`src/rtl/dds_pkg.sv`:
```
// Shared definitions for the DDS test-data generator front-end: key codes, FSM states, helpers.
// Latency: n/a (package).
// Backpressure: n/a (package).
`timescale 1ns/1ps
package dds_pkg;

  // Key codes seen by the DDS generator; bit i of the press vector maps to code i+1.
  localparam logic [3:0] KEY_NONE   = 4'd0;
  localparam logic [3:0] KEY_FRE_UP = 4'd1;
  localparam logic [3:0] KEY_FRE_DN = 4'd2;
  localparam logic [3:0] KEY_PHA_UP = 4'd3;
  localparam logic [3:0] KEY_PHA_DN = 4'd4;

  typedef enum logic [2:0] {
    ST_IDLE,
    ST_DEB_PRESS,
    ST_HELD,
    ST_REPEAT,
    ST_WAIT_REL
  } key_state_t;

  function automatic int max3(input int a, input int b, input int c);
    int m;
    m = a;
    if (b > m) m = b;
    if (c > m) m = c;
    return m;
  endfunction

  function automatic logic is_onehot(input logic [3:0] v);
    return (v != 4'd0) && ((v & (v - 4'd1)) == 4'd0);
  endfunction

  function automatic logic [3:0] onehot_to_code(input logic [3:0] v);
    logic [3:0] code;
    code = KEY_NONE;
    case (v)
      4'b0001: code = KEY_FRE_UP;
      4'b0010: code = KEY_FRE_DN;
      4'b0100: code = KEY_PHA_UP;
      4'b1000: code = KEY_PHA_DN;
      default: code = KEY_NONE;
    endcase
    return code;
  endfunction

endpackage

```
`src/rtl/key_sync.sv`:
```
// 2-flop synchroniser plus inversion of active-low buttons into a press vector (1 = pressed).
// Latency: 2 cycles from key change to o_kv change.
// Backpressure: none; free-running sampler.
// Ports: i_clk, i_rst_n (async, active-low), i_key_n [W] raw buttons, o_kv [W] synchronised press vector.
`timescale 1ns/1ps
module key_sync #(
  parameter int W = 4
) (
  input  logic         i_clk,
  input  logic         i_rst_n,
  input  logic [W-1:0] i_key_n,
  output logic [W-1:0] o_kv
);

  logic [W-1:0] r_meta;
  logic [W-1:0] r_sync;

  // Reset to all-released so keys held through reset must be debounced afresh.
  always_ff @(posedge i_clk or negedge i_rst_n) begin
    if (!i_rst_n) begin
      r_meta <= '1;
      r_sync <= '1;
    end else begin
      r_meta <= i_key_n;
      r_sync <= r_meta;
    end
  end

  assign o_kv = ~r_sync;

endmodule

```
`src/rtl/key_scan_debounce.sv`:
```
// Debounces four push-buttons and emits a one-cycle key code (1..4), with optional auto-repeat.
// Latency: clean press -> o_key_value on the edge DEB_CNT+3 cycles after the first low sample.
// Backpressure: none; the consumer must accept every single-cycle pulse.
// Ports: i_clk, i_rst_n (async, active-low), i_key_n [4] raw active-low buttons,
//        o_key_value [4] one-cycle code pulse (0 otherwise), o_key_held high in HELD/REPEAT.
`timescale 1ns/1ps
module key_scan_debounce
  import dds_pkg::*;
#(
  parameter int DEB_CNT    = 1_000_000,
  parameter int REPEAT_EN  = 1,
  parameter int REPEAT_DLY = 25_000_000,
  parameter int REPEAT_PER = 5_000_000
) (
  input  logic       i_clk,
  input  logic       i_rst_n,
  input  logic [3:0] i_key_n,
  output logic [3:0] o_key_value,
  output logic       o_key_held
);

  localparam int CW = $clog2(max3(DEB_CNT, REPEAT_DLY, REPEAT_PER)) + 1;

  localparam logic [CW-1:0] C_DEB     = CW'(DEB_CNT);
  localparam logic [CW-1:0] C_DEB_M1  = CW'(DEB_CNT - 1);
  localparam logic [CW-1:0] C_DLY     = CW'(REPEAT_DLY);
  localparam logic [CW-1:0] C_DLY_M1  = CW'(REPEAT_DLY - 1);
  localparam logic [CW-1:0] C_PER_M1  = CW'(REPEAT_PER - 1);
  localparam logic [CW-1:0] C_ONE     = CW'(1);

  logic [3:0]    w_kv;
  logic [3:0]    r_kv_d;
  logic [CW-1:0] r_stab_cnt;
  logic          r_stable;
  logic [CW-1:0] r_rep_cnt;
  logic [3:0]    r_code_oh;
  logic [3:0]    r_key_value;
  key_state_t    r_state;
  key_state_t    w_state_nxt;
  logic          w_pulse;
  logic [3:0]    w_pulse_oh;
  logic          w_latch;
  logic          w_rep_clr;
  logic          w_in_hold;

  key_sync #(.W(4)) u_sync (
    .i_clk   (i_clk),
    .i_rst_n (i_rst_n),
    .i_key_n (i_key_n),
    .o_kv    (w_kv)
  );

  // Stability tracking. r_stable is a registered one-cycle strobe: it fires once the vector
  // now held in r_kv_d has been unchanged for DEB_CNT cycles, so FSM decisions use r_kv_d.
  always_ff @(posedge i_clk or negedge i_rst_n) begin
    if (!i_rst_n) begin
      r_kv_d     <= 4'd0;
      r_stab_cnt <= '0;
      r_stable   <= 1'b0;
    end else begin
      r_kv_d <= w_kv;
      if (w_kv != r_kv_d) begin
        r_stab_cnt <= '0;
      end else if (r_stab_cnt != C_DEB) begin
        r_stab_cnt <= r_stab_cnt + C_ONE;
      end
      r_stable <= (w_kv == r_kv_d) && (r_stab_cnt == C_DEB_M1);
    end
  end

  assign w_in_hold = (r_state == ST_HELD) || (r_state == ST_REPEAT);

  always_comb begin
    w_state_nxt = r_state;
    w_pulse     = 1'b0;
    w_pulse_oh  = r_code_oh;
    w_latch     = 1'b0;
    w_rep_clr   = 1'b0;
    case (r_state)
      ST_IDLE: begin
        if (w_kv != 4'd0) w_state_nxt = ST_DEB_PRESS;
      end
      ST_DEB_PRESS: begin
        if (r_stable) begin
          if (r_kv_d == 4'd0) begin
            w_state_nxt = ST_IDLE;
          end else if (is_onehot(r_kv_d)) begin
            w_pulse     = 1'b1;
            w_pulse_oh  = r_kv_d;
            w_latch     = 1'b1;
            w_rep_clr   = 1'b1;
            w_state_nxt = ST_HELD;
          end else begin
            // Chord: never emit a code, wait for a full release.
            w_state_nxt = ST_WAIT_REL;
          end
        end else if (w_kv == 4'd0) begin
          w_state_nxt = ST_IDLE;
        end
      end
      ST_HELD: begin
        if (w_kv != r_code_oh) begin
          w_state_nxt = ST_WAIT_REL;
        end else if ((REPEAT_EN != 0) && (r_rep_cnt == C_DLY_M1)) begin
          w_pulse     = 1'b1;
          w_rep_clr   = 1'b1;
          w_state_nxt = ST_REPEAT;
        end
      end
      ST_REPEAT: begin
        if (w_kv != r_code_oh) begin
          w_state_nxt = ST_WAIT_REL;
        end else if (r_rep_cnt == C_PER_M1) begin
          w_pulse   = 1'b1;
          w_rep_clr = 1'b1;
        end
      end
      ST_WAIT_REL: begin
        if (r_stable && (r_kv_d == 4'd0)) w_state_nxt = ST_IDLE;
      end
      default: begin
        w_state_nxt = ST_IDLE;
      end
    endcase
  end

  always_ff @(posedge i_clk or negedge i_rst_n) begin
    if (!i_rst_n) begin
      r_state     <= ST_IDLE;
      r_key_value <= KEY_NONE;
      r_code_oh   <= 4'd0;
      r_rep_cnt   <= '0;
    end else begin
      r_state     <= w_state_nxt;
      r_key_value <= w_pulse ? onehot_to_code(w_pulse_oh) : KEY_NONE;
      if (w_latch) r_code_oh <= r_kv_d;
      // Repeat timer only runs while a key is held; saturates so REPEAT_EN=0 never wraps.
      if (w_rep_clr || !w_in_hold) begin
        r_rep_cnt <= '0;
      end else if (r_rep_cnt != C_DLY) begin
        r_rep_cnt <= r_rep_cnt + C_ONE;
      end
    end
  end

  assign o_key_value = r_key_value;
  assign o_key_held  = w_in_hold;

endmodule

```
`config.mk`:
```
export PLATFORM = ihp-sg13g2
export DESIGN_NAME = key_scan_debounce
export DESIGN_NICKNAME = d
export VERILOG_FILES = /design/src/rtl/dds_pkg.sv /design/src/rtl/key_sync.sv /design/src/rtl/key_scan_debounce.sv
export SDC_FILE = /design/constraint.sdc
export NUM_CORES = 1
export LEC_CHECK = 0
export ABC_CLOCK_PERIOD_IN_PS = 1300
export BUFFER_PORTS_ARGS = -buffer_cell sg13g2_buf_4
export CORE_ASPECT_RATIO = 1.25
export CORE_MARGIN = 25
export CORE_UTILIZATION = 30
export DETAILED_ROUTE_END_ITERATION = 8
export PLACE_DENSITY = 0.54
export REMOVE_ABC_BUFFERS = 1
export SLEW_MARGIN = 20
export SYNTH_ARGS = -nofsm -noshare
export SYNTH_HDL_FRONTEND = slang
export SYNTH_HIERARCHICAL = 1
export SYNTH_SLANG_ARGS = --single-unit
```
`constraint.sdc`:
```
create_clock -name i_clk -period 1.3 [get_ports i_clk]
set_input_delay 0.325 -clock i_clk [delete_from_list [all_inputs] [get_ports i_clk]]
set_output_delay 0.325 -clock i_clk [all_outputs]
set_load 0.03 [all_outputs]
```
==> results.tsv, run 1 <==
metric	value	unit
crit_type	flip-flop to flip-flop	
p_sw	0.8970	mW
die_y	217.9	microns
initial_utilization	30.49	%
yosysSeqAreaShare	54.30	%
power_frac_comb	3.7	%
synth_seq_cells	75	
worstSetupStartpointType	flip-flop	
rsz0062_at_grt	true	
synth_compound_area_share	3.325	%
grt_pass1_wl	18.14	mm
yosysWarningCount	4	
grt_pass1_vias	2997	
diodes	0	
dieArea	0.04016	sq mm
fin_crit_sh	99.39	%
clockBufferDepth	2	
worst_pin_slew	228.1	ps
core_area	0.02219	sq mm
max_slew_margin	90.90	%
critical_path_arrival	1450	ps
cts_hold_buf	0	
crit_slowest_cell	and4_2	
place_congestion	0.4743	
p_leak	894.7	nW
cts-root-buf	buf_8	
hold_class	input port to flip-flop	
synth_mux_area_share	0.8045	%
synth_comb_area_leader	simple AND/OR/NAND/NOR gates	
tritoncts	built	
switching_share	14.95	%
seqPwrFrac	52.8	%
drt-initial-drc-count	142	
fin_area	0.008598	sq mm
rows	44	
routedWlPerCell	21.50	microns
syn_inst	381	
avgViaCountPerCell	5.781	
fin_crit	1292	ps
synth.distinct_cells	32	
drv_fanout	1	
worstPathCellList	and4_2 > nand4_1 > nor3_2 > o21ai_1 > buf_2 > and2_2 > nor4_2	
vias	2908	
final.setup.tns	0	ps
syn_avg_cell_area	17.76	sq um
synthSimpleGateAreaFrac	26.20	%
drive_above_1_share	16.70	%
required	1460	ps
track_usage	3.868	%
clockPowerShare	43.5	%
grt_max_degree	17	
numClockSinks	75	
setup_viol	0	
stdcell_count	503	
ir_worst_vdd	4472	uV
wirelength	10.82	mm
port_buffers	9	
fmax	773.9	MHz
hpwlAfterDp	8.150	mm
cp-end-kind	flip-flop	
cp_max_fo	5	
fin_util	38.74	%
slew_violations	0	
grt_overflow_total	0	
placedCellCount	469	
clock_latency	290	ps
syn-cell-area	0.006766	sq mm
io_pins	11	
p_per_area	697.9	mW/mm^2
place_area	0.007519	sq mm
cap_violations	0	
ant_nets	0	
taps	0	
route.detailed.drc	0	
finalHoldViolCount	0	
status	complete, but fails checks	
cts_made_buffers	17	
h-tree-depth	4	
skew	4.512	ps
p_int	5.103	mW
fp.dieW	184.3	microns
cpPeakStageDelay	210	ps
areaGrowthSynthToFinish	27.08	%
antenna_found_initial	0	
synth_xor_area_share	12.66	%
clkTransAtPathRegs	30	ps
first_pass_iters	4	
fin_nets	506	
failed_checks	fanout limit	
fillers	1386	
-- repair_timing --
action,4_1_cts,5_1_grt
pin swaps,2,32
resized for setup,3,38
setup endpoints to repair,27,39
setup buffers,3,11
-- stage by stage --
step / power (mW) / hold slack, ps / worst slack, ps
after floorplan: 3.307 / 183.6 / -224.9
final: 6.001 / 149.9 / 7.924
after global routing: 6.183 / 126.9 / -101.8
after CTS: 6.050 / 133.3 / 3.002
after global placement: 3.418 / 184.2 / -69.28
after detailed placement: 3.422 / 184.2 / -103.5
-- synth_stat cells --
| library cell | number | area share (%) |
|---|---|---|
| dfrbpq_1 | 75 | 54 |
| nor2_1 | 66 | 7.1 |
| xor2_1 | 30 | 6.4 |
| xnor2_1 | 29 | 6.2 |
| nand2_1 | 26 | 2.8 |
| nand3_1 | 23 | 3.1 |
| nand4_1 | 17 | 2.7 |
| nor3_1 | 15 | 2.0 |
| nor4_1 | 13 | 2.1 |
| a21oi_1 | 11 | 1.5 |
| o21ai_1 | 11 | 1.5 |
| buf_1 | 9 | 0.97 |
| inv_1 | 9 | 0.72 |
| and4_1 | 7 | 1.5 |
| and3_1 | 4 | 0.75 |
| inv_2 | 4 | 0.43 |
| nor2b_1 | 4 | 0.54 |
| and2_1 | 3 | 0.40 |
| mux2_1 | 3 | 0.80 |
| or3_1 | 3 | 0.56 |
| or4_1 | 3 | 0.64 |
| a21o_1 | 2 | 0.38 |
| nand2b_1 | 2 | 0.27 |
| nand3b_1 | 2 | 0.38 |
| nor2_2 | 2 | 0.32 |
| or2_1 | 2 | 0.27 |
| buf_2 | 1 | 0.13 |
| buf_8 | 1 | 0.35 |
| nor3_2 | 1 | 0.24 |
| nor4_2 | 1 | 0.32 |
| or3_2 | 1 | 0.21 |
| tielo | 1 | 0.11 |
-- registers in the layout, summed over array words and instances, names as in the netlist --
register	flops
o_key_value	3
r_code_oh	4
r_kv_d	4
r_rep_cnt	26
r_stab_cnt	26
r_stable	1
r_state	3
u_sync/r_meta	4
u_sync/r_sync	4
-- cell families after synthesis --
family | Yosys count
XOR/XNOR | 59
multiplexers | 3
AO/OA/AOI/OAI | 24
AND/OR/NAND/NOR | 195
other | 1
buffers and inverters | 24
flip-flops | 75
-- per-layer routing --
layer | routed length [microns] | up-vias | global-route usage [%]
Metal1 | - | 1613 | -
Metal2 | 6414 | 1267 | 10.33
Metal3 | 4214 | 28 | 5.607
Metal4 | 188 | 0 | 0.03316
Metal5 | 0 | - | 0
-- cell usage in the layout (no fill, tap or decap), drive strengths merged --
cell,count
nand2b,2
and4,7
buf,128
mux2,3
or4,3
xor2,30
or3,4
o21ai,11
a21o,2
and3,4
tielo,1
and2,3
nor2,68
nor2b,4
nor4,14
inv,18
dfrbpq,75
nand2,26
nor3,16
xnor2,29
a21oi,11
nand3b,2
or2,2
nand4,17
nand3,23
-- critical path: cells and delay by family (launching register included) --
| family | cells | cell delay, ps |
|---|---|---|
| AO/OA/AOI/OAI | 1 | 110 |
| flip-flops | 1 | 180 |
| AND/OR/NAND/NOR | 5 | 760 |
| buffers and inverters | 1 | 110 |
-- power groups by stage --
stage	logic (mW)	registers, mW	clock network [mW]
after global placement	0.221	3.20	0
after detailed placement	0.224	3.20	0
after global routing	0.252	3.17	2.76
after floorplan	0.0991	3.21	0
final	0.221	3.17	2.61
after CTS	0.225	3.17	2.65
-- worst paths after layout --
| check | end | slack (ps) | start | cells past startpoint |
|---|---|---|---|---|
| setup reg to reg | o_key_value[0] | 8 | r_rep_cnt[3] | 7 |
| hold reg to reg | u_sync/r_sync[0] | 190 | u_sync/r_meta[0] | 0 |
| setup / recovery | o_key_value[0] | 8 | r_rep_cnt[3] | 7 |
| hold / removal | u_sync/r_meta[2] | 150 | i_key_n[2] | 2 |
| max in group asynchronous | r_rep_cnt[21] | 690 | i_rst_n | 3 |
| min in group asynchronous | u_sync/r_meta[3] | 320 | i_rst_n | 2 |
-- final cells by class --
cell class / instances / area [sq um] / share of cell area, %
Sequential cell: 75 / 3674 / 42.73
Multi-Input combinational cell: 281 / 3068 / 35.68
Timing Repair Buffer: 111 / 992.5 / 11.54
Clock buffer: 17 / 749.3 / 8.715
Inverter: 13 / 79.83 / 0.9285
Clock inverter: 5 / 27.22 / 0.3165
Tie cell: 1 / 7.258 / 0.08441
Power figures use the tool's default switching activity.
==> run 2: changes to the inputs <==
--- a/config.mk
+++ b/config.mk
@@ -6,12 +6,12 @@
 export NUM_CORES = 1
 export LEC_CHECK = 0
 export ABC_CLOCK_PERIOD_IN_PS = 1300
-export BUFFER_PORTS_ARGS = -buffer_cell sg13g2_buf_4
 export CORE_ASPECT_RATIO = 1.25
 export CORE_MARGIN = 25
 export CORE_UTILIZATION = 30
 export DETAILED_ROUTE_END_ITERATION = 8
-export PLACE_DENSITY = 0.54
+export DONT_BUFFER_PORTS = 1
+export PLACE_DENSITY = 0.53
 export REMOVE_ABC_BUFFERS = 1
 export SLEW_MARGIN = 20
 export SYNTH_ARGS = -nofsm -noshare
==> run 2 against run 1 <==
  * Sequential share of layout area is 2.2 points higher
  * Largest power group unchanged
  * Register-to-register slack improved by 20 ps
  * Clock power about the same
  * First-iteration DRC count is 26% lower
  * Total power down 0.73%
  * Clock-buffer cell count unchanged
  * Critical endpoint is now r_rep_cnt[23]
  * Design area down 4.6%
  * Combinational power is 31% lower
  * Utilization decreased by 1.8 points
  * Die area unchanged
  * The flow still finishes with violations (fanout limit)
==> results.tsv, run 2 (synthesis gave the netlist of run 1 again) <==
metric	value	unit	change
cpPeakStageDelay	190	ps	was 210 ps
cts-root-buf	buf_8		unchanged
r2r-start	r_rep_cnt[10]		was r_rep_cnt[3]
diodes	0		unchanged
io_pins	11		unchanged
wl_metal2	6.027	mm	was 6.414 mm
drive_above_1_share	13.95	%	was 16.70%
stdcell_count	473		was 503
p_per_area	726.1	mW/mm^2	was 697.9 mW/mm^2
cts_made_buffers	17		unchanged
p_sw	0.8724	mW	was 0.8970 mW
core_area	0.02219	sq mm	unchanged
cp-end-kind	flip-flop		unchanged
cap_violations	0		unchanged
fp.dieW	184.3	microns	unchanged
p_int	5.084	mW	was 5.103 mW
dieArea	0.04016	sq mm	unchanged
fin_nets	476		was 506
power	5.957	mW	was 6.001 mW
drt-initial-drc-count	105		was 142
rrSetupSlack	30	ps	was 8 ps
clockPowerShare	44.0	%	was 43.5%
place_congestion	0.4727		was 0.4743
rows	44		unchanged
taps	0		unchanged
startpoint	r_rep_cnt[10]		was r_rep_cnt[3]
wirelength	10.44	mm	was 10.82 mm
track_usage	3.771	%	was 3.868%
finalHoldViolCount	0		unchanged
cp.depth	9		was 7
failed_checks	fanout limit		unchanged
max_slew_margin	90.71	%	was 90.90%
setup_viol	0		unchanged
r2r_end	r_rep_cnt[23]		was o_key_value[0]
vias	2867		was 2908
antenna_found_initial	0		unchanged
crit_type	flip-flop to flip-flop		unchanged
worst_pin_slew	233.0	ps	was 228.1 ps
areaGrowthSynthToFinish	21.27	%	was 27.08%
required	1470	ps	was 1460 ps
fin_crit_sh	97.52	%	was 99.39%
ir_worst_vdd	9254	uV	was 4472 uV
numClockSinks	75		unchanged
h-tree-depth	4		unchanged
power_frac_comb	2.5	%	was 3.7%
grt_pass1_wl	17.37	mm	was 18.14 mm
fillers	1394		was 1386
routedWlPerCell	22.08	microns	was 21.50 microns
slew_violations	0		unchanged
crit_slowest_cell	dfrbpq_2		was and4_2
placedCellCount	433		was 469
p_leak	918.3	nW	was 894.7 nW
tritoncts	built		unchanged
final_cell_mix	dfrbpq_1, nor2_1, buf_1		was buf_1, dfrbpq_1, nor2_1
clockBufferDepth	2		unchanged
fin_crit	1268	ps	was 1292 ps
first_pass_iters	4		unchanged
seqPwrFrac	53.5	%	was 52.8%
clock_latency	300	ps	was 290 ps
final.setup.tns	0	ps	unchanged
port_buffers	0		was 9
cpMostUsedCell	buf_2		
status	complete, but fails checks		unchanged
clkTransAtPathRegs	30	ps	about the same
hpwlAfterDp	7.252	mm	was 8.150 mm
path_delay_family	simple AND/OR/NAND/NOR gates		unchanged
hold_path_startpoint	i_key_n[3]		was i_key_n[2]
final_common_cell	dfrbpq_1		was buf_1
wl_metal3	4.219	mm	was 4.214 mm
cp_max_fo	4		was 5
critical_path_arrival	1440	ps	was 1450 ps
grt_pass1_vias	2917		was 2997
worstSetupStartpointType	flip-flop		unchanged
route.detailed.drc	0		unchanged
skew	8.221	ps	was 4.512 ps
hold_class	input port to flip-flop		unchanged
rsz0062_at_grt	true		unchanged
worstPathCellList	buf_8 > and4_1 > nand4_1 > buf_2 > nor3_2 > buf_2 > nand2_2 > xor2_1 > nor2_1		was and4_2 > nand4_1 > nor3_2 > o21ai_1 > buf_2 > and2_2 > nor4_2
cp_num_buf_inv	3		was 1
grt_max_degree	76		was 17
crit_end	r_rep_cnt[23]		was o_key_value[0]
initial_utilization	30.49	%	unchanged
drv_fanout	1		unchanged
fmax	788.8	MHz	was 773.9 MHz
top_regs	r_rep_cnt (26), r_stab_cnt (26)		unchanged
grt_overflow_total	0		unchanged
switching_share	14.64	%	was 14.95%
avgViaCountPerCell	6.061		was 5.781
ant_nets	0		unchanged
dr_wl_metal4	197	microns	was 188 microns
cts_hold_buf	0		unchanged
r2r_cells	9		was 7
die_y	217.9	microns	unchanged
## run 2: power by group through the flow
stage	registers [mW]	logic, mW	clock network, mW
finish	3.19	0.152	2.62
CTS	3.18	0.150	2.66
floorplan	3.21	0.0991	0
global route	3.19	0.169	2.76
global placement	3.20	0.146	0
detailed placement	3.20	0.149	0
## run 2: per-stage QoR
stage / utilization, % / setup slack [ps] / area (sq um) / hold slack [ps]
after floorplan: - / -224.9 / 6668 / 183.6
after global placement: 32.21 / -43.41 / 7149 / 185.7
after detailed placement: 32.21 / -87.24 / 7149 / 184.2
after CTS: 35.99 / 2.939 / 7987 / 55.52
after global routing: 36.97 / -53.89 / 8205 / 37.92
final: 36.97 / 32.23 / 8205 / 74.11
## run 2: area by class of cell
cell class / instances / area [sq um] / area share (%)
Multi-Input combinational cell: 281 / 3003 / 36.60
Clock buffer: 17 / 749.3 / 9.133
Clock inverter: 5 / 27.22 / 0.3317
Tie cell: 1 / 7.258 / 0.08846
Timing Repair Buffer: 81 / 649.6 / 7.917
Sequential cell: 75 / 3689 / 44.96
Inverter: 13 / 79.83 / 0.9730
## run 2: worst reg2reg max path, stage delays in order, from the launching register on
cell and delay, ps:
dfrbpq_2 190, buf_8 70, and4_1 150, nand4_1 140, buf_2 130, nor3_2 130
buf_2 120, nand2_2 50, xor2_1 100, nor2_1 60
## run 2: layer usage
layer   GRT usage [%]  share of wire (%)  vias to the layer above
Metal2          9.793                 58                     1276
Metal1              -                  -                     1550
Metal4        0.07737                1.9                        0
Metal5              0                  0                        -
Metal3          5.650                 40                       41
## run 2: timing repair
action / CTS / global route
endpoints found under the hold margin: 0 / 0
pin swaps: 3 / 17
resized for setup: 5 / 27
setup endpoints to repair: 28 / 39
setup buffers: 5 / 13
## run 2: how the worst min path moves through the flow
stage	end	slack (ps)	cells past startpoint
2_1_floorplan	u_sync/r_sync[0]	180	0
3_3_place_gp	u_sync/r_sync[1]	190	0
3_5_place_dp	u_sync/r_sync[1]	180	0
4_1_cts	u_sync/r_meta[0]	60	1
5_1_grt	u_sync/r_meta[0]	40	1
6_report	u_sync/r_meta[3]	70	1
==> run 3: changes to the inputs <==
--- a/config.mk
+++ b/config.mk
@@ -11,7 +11,7 @@
 export CORE_UTILIZATION = 30
 export DETAILED_ROUTE_END_ITERATION = 8
 export DONT_BUFFER_PORTS = 1
-export PLACE_DENSITY = 0.53
+export PLACE_DENSITY = 0.49
 export REMOVE_ABC_BUFFERS = 1
 export SLEW_MARGIN = 20
 export SYNTH_ARGS = -nofsm -noshare
==> run 3 against run 2 <==
  * Final cell count increased by 0.21%
  * Highest routed layer unchanged
  * Largest power group unchanged
  * Sequential share of layout area down 0.21 points
  * Hold slack improved by 2.4 ps
  * First-iteration DRC count is 24% higher
  * Die area unchanged
  * Largest cell class unchanged
  * The flow still finishes with violations (fanout limit)
  * Critical path depth is 1 lower
==> results.tsv, run 3 (synthesis gave the netlist of run 1 again) <==
metric	value	unit	change
antenna_found_initial	0		unchanged
path_delay_family	simple AND/OR/NAND/NOR gates		unchanged
finalHoldViolCount	0		unchanged
holdWs	76.50	ps	was 74.11 ps
cts-root-buf	buf_8		unchanged
critical_path_arrival	1450	ps	was 1440 ps
clock_latency	290	ps	was 300 ps
hold_end	u_sync/r_meta[0]		was u_sync/r_meta[3]
status	complete, but fails checks		unchanged
grt_max_degree	76		unchanged
final_common_cell	dfrbpq_1		unchanged
drive_above_1_share	14.14	%	was 13.95%
drt-initial-drc-count	130		was 105
wirelength	11.02	mm	was 10.44 mm
ir_worst_vdd	39600	uV	was 9254 uV
h-tree-depth	4		unchanged
dieArea	0.04016	sq mm	unchanged
rrSetupSlack	30	ps	about the same
areaGrowthSynthToFinish	21.67	%	was 21.27%
tritoncts	built		unchanged
fin_area	0.008232	sq mm	was 0.008205 sq mm
cp_num_buf_inv	2		was 3
crit_slowest_cell	and4_2		was dfrbpq_2
r2r_end	r_rep_cnt[24]		was r_rep_cnt[23]
avgViaCountPerCell	6.120		was 6.061
track_usage	3.934	%	was 3.771%
p_leak	913.1	nW	was 918.3 nW
max_slew_margin	90.72	%	was 90.71%
failed_checks	fanout limit		unchanged
final_cell_mix	dfrbpq_1, buf_1, nor2_1		was dfrbpq_1, nor2_1, buf_1
worst_pin_slew	232.8	ps	was 233.0 ps
cp_max_fo	6		was 4
stdcell_count	474		was 473
rsz0062_at_grt	true		unchanged
fin_nets	477		was 476
drv_fanout	1		unchanged
io_pins	11		unchanged
required	1470	ps	about the same
slew_violations	0		unchanged
die_y	217.9	microns	unchanged
hpwlAfterDp	7.615	mm	was 7.252 mm
cp-end-kind	flip-flop		unchanged
diodes	0		unchanged
skew	5.750	ps	was 8.221 ps
initial_utilization	30.49	%	unchanged
grt_pass1_wl	18.09	mm	was 17.37 mm
fmax	784.5	MHz	was 788.8 MHz
taps	0		unchanged
cts_made_buffers	17		unchanged
final.setup.tns	0	ps	unchanged
hold_class	input port to flip-flop		unchanged
rows	44		unchanged
cap_violations	0		unchanged
power	5.969	mW	was 5.957 mW
p_per_area	725.2	mW/mm^2	was 726.1 mW/mm^2
grt_pass1_vias	3044		was 2917
first_pass_iters	4		unchanged
vias	2901		was 2867
place_congestion	0.4911		was 0.4727
worstPathCellList	and4_2 > nand4_1 > buf_2 > nor3_2 > buf_1 > nand3_1 > xor2_1 > nor2_1		was buf_8 > and4_1 > nand4_1 > buf_2 > nor3_2 > buf_2 > nand2_2 > xor2_1 > nor2_1
routedWlPerCell	23.24	microns	was 22.08 microns
clockBufferDepth	2		unchanged
fin_crit	1275	ps	was 1268 ps
grt_overflow_total	0		unchanged
port_buffers	0		unchanged
min_path_cells	1		unchanged
place_area	0.007205	sq mm	was 0.007149 sq mm
hold_path_startpoint	i_key_n[0]		was i_key_n[3]
r2r-start	r_rep_cnt[3]		was r_rep_cnt[10]
setup_viol	0		unchanged
fin_crit_sh	98.05	%	was 97.52%
route.detailed.drc	0		unchanged
worstSetupStartpointType	flip-flop		unchanged
core_area	0.02219	sq mm	unchanged
crit_type	flip-flop to flip-flop		unchanged
ant_nets	0		unchanged
r2r_cells	8		was 9
fp.dieW	184.3	microns	unchanged
clkTransAtPathRegs	30	ps	about the same
cpPeakStageDelay	240	ps	was 190 ps
numClockSinks	75		unchanged
top_regs	r_rep_cnt (26), r_stab_cnt (26)		unchanged
placedCellCount	442		was 433
[run 3: changes by cell type in the layout (fill, tap and decap cells not counted), moves of 3 or more]
cell | previous run | this run
nor2b_1 | 4 | 0
buf_1 | 64 | 69
dfrbpq_2 | 8 | 5
nor2b_2 | 0 | 4
buf_2 | 13 | 10
dfrbpq_1 | 67 | 70
[run 3: metal layers]
| layer | global-route usage [%] | wire length [microns] | vias up |
|---|---|---|---|
| Metal2 | 9.893 | 6005 | 1312 |
| Metal1 | - | - | 1543 |
| Metal3 | 6.215 | 4706 | 46 |
| Metal5 | 0 | 0 | - |
| Metal4 | 0 | 304 | 0 |
[run 3: final cells by class]
cell class	instances	area (sq um)
clock inverter	5	27.22
clock buffer	17	749.3
sequential	75	3683
fill	1394	13960
tie	1	7.258
multi-input combinational	281	3041
timing repair buffer	82	644.1
inverter	13	79.83
[run 3: stage by stage]
stage          setup slack, ps  util (%)
5_1_grt                 -60.72     37.09
3_5_place_dp            -17.10     32.46
6_report                 25.32     37.09
3_3_place_gp            -13.66     32.46
2_1_floorplan           -224.9         -
4_1_cts                 0.9992     36.08
[run 3: worst max-delay path by stage]
stage | from | end | slack (ps) | cells past startpoint
detailed placement | r_rep_cnt[3] | r_rep_cnt[0] | -20 | 7
floorplan | r_kv_d[1] | r_stable | -220 | 3
CTS | r_rep_cnt[0] | r_rep_cnt[18] | 1 | 7
finish | r_rep_cnt[3] | r_rep_cnt[24] | 30 | 8
global placement | r_rep_cnt[3] | r_rep_cnt[23] | -10 | 7
global route | r_state[0] | o_key_value[0] | -60 | 8
[run 3: where the power goes]
part / internal (mW) / switching, mW
Sequential: 3.16 / 0.0218
Clock: 1.85 / 0.764
Combinational: 0.0820 / 0.0918
[run 3: what timing repair did]
action                     4_1_cts  5_1_grt
pin swaps                        0       18
setup buffers                    2        8
hold endpoints to repair         0        0
hold buffers                     0        0
setup endpoints to repair       20       36
resized for setup                3       35
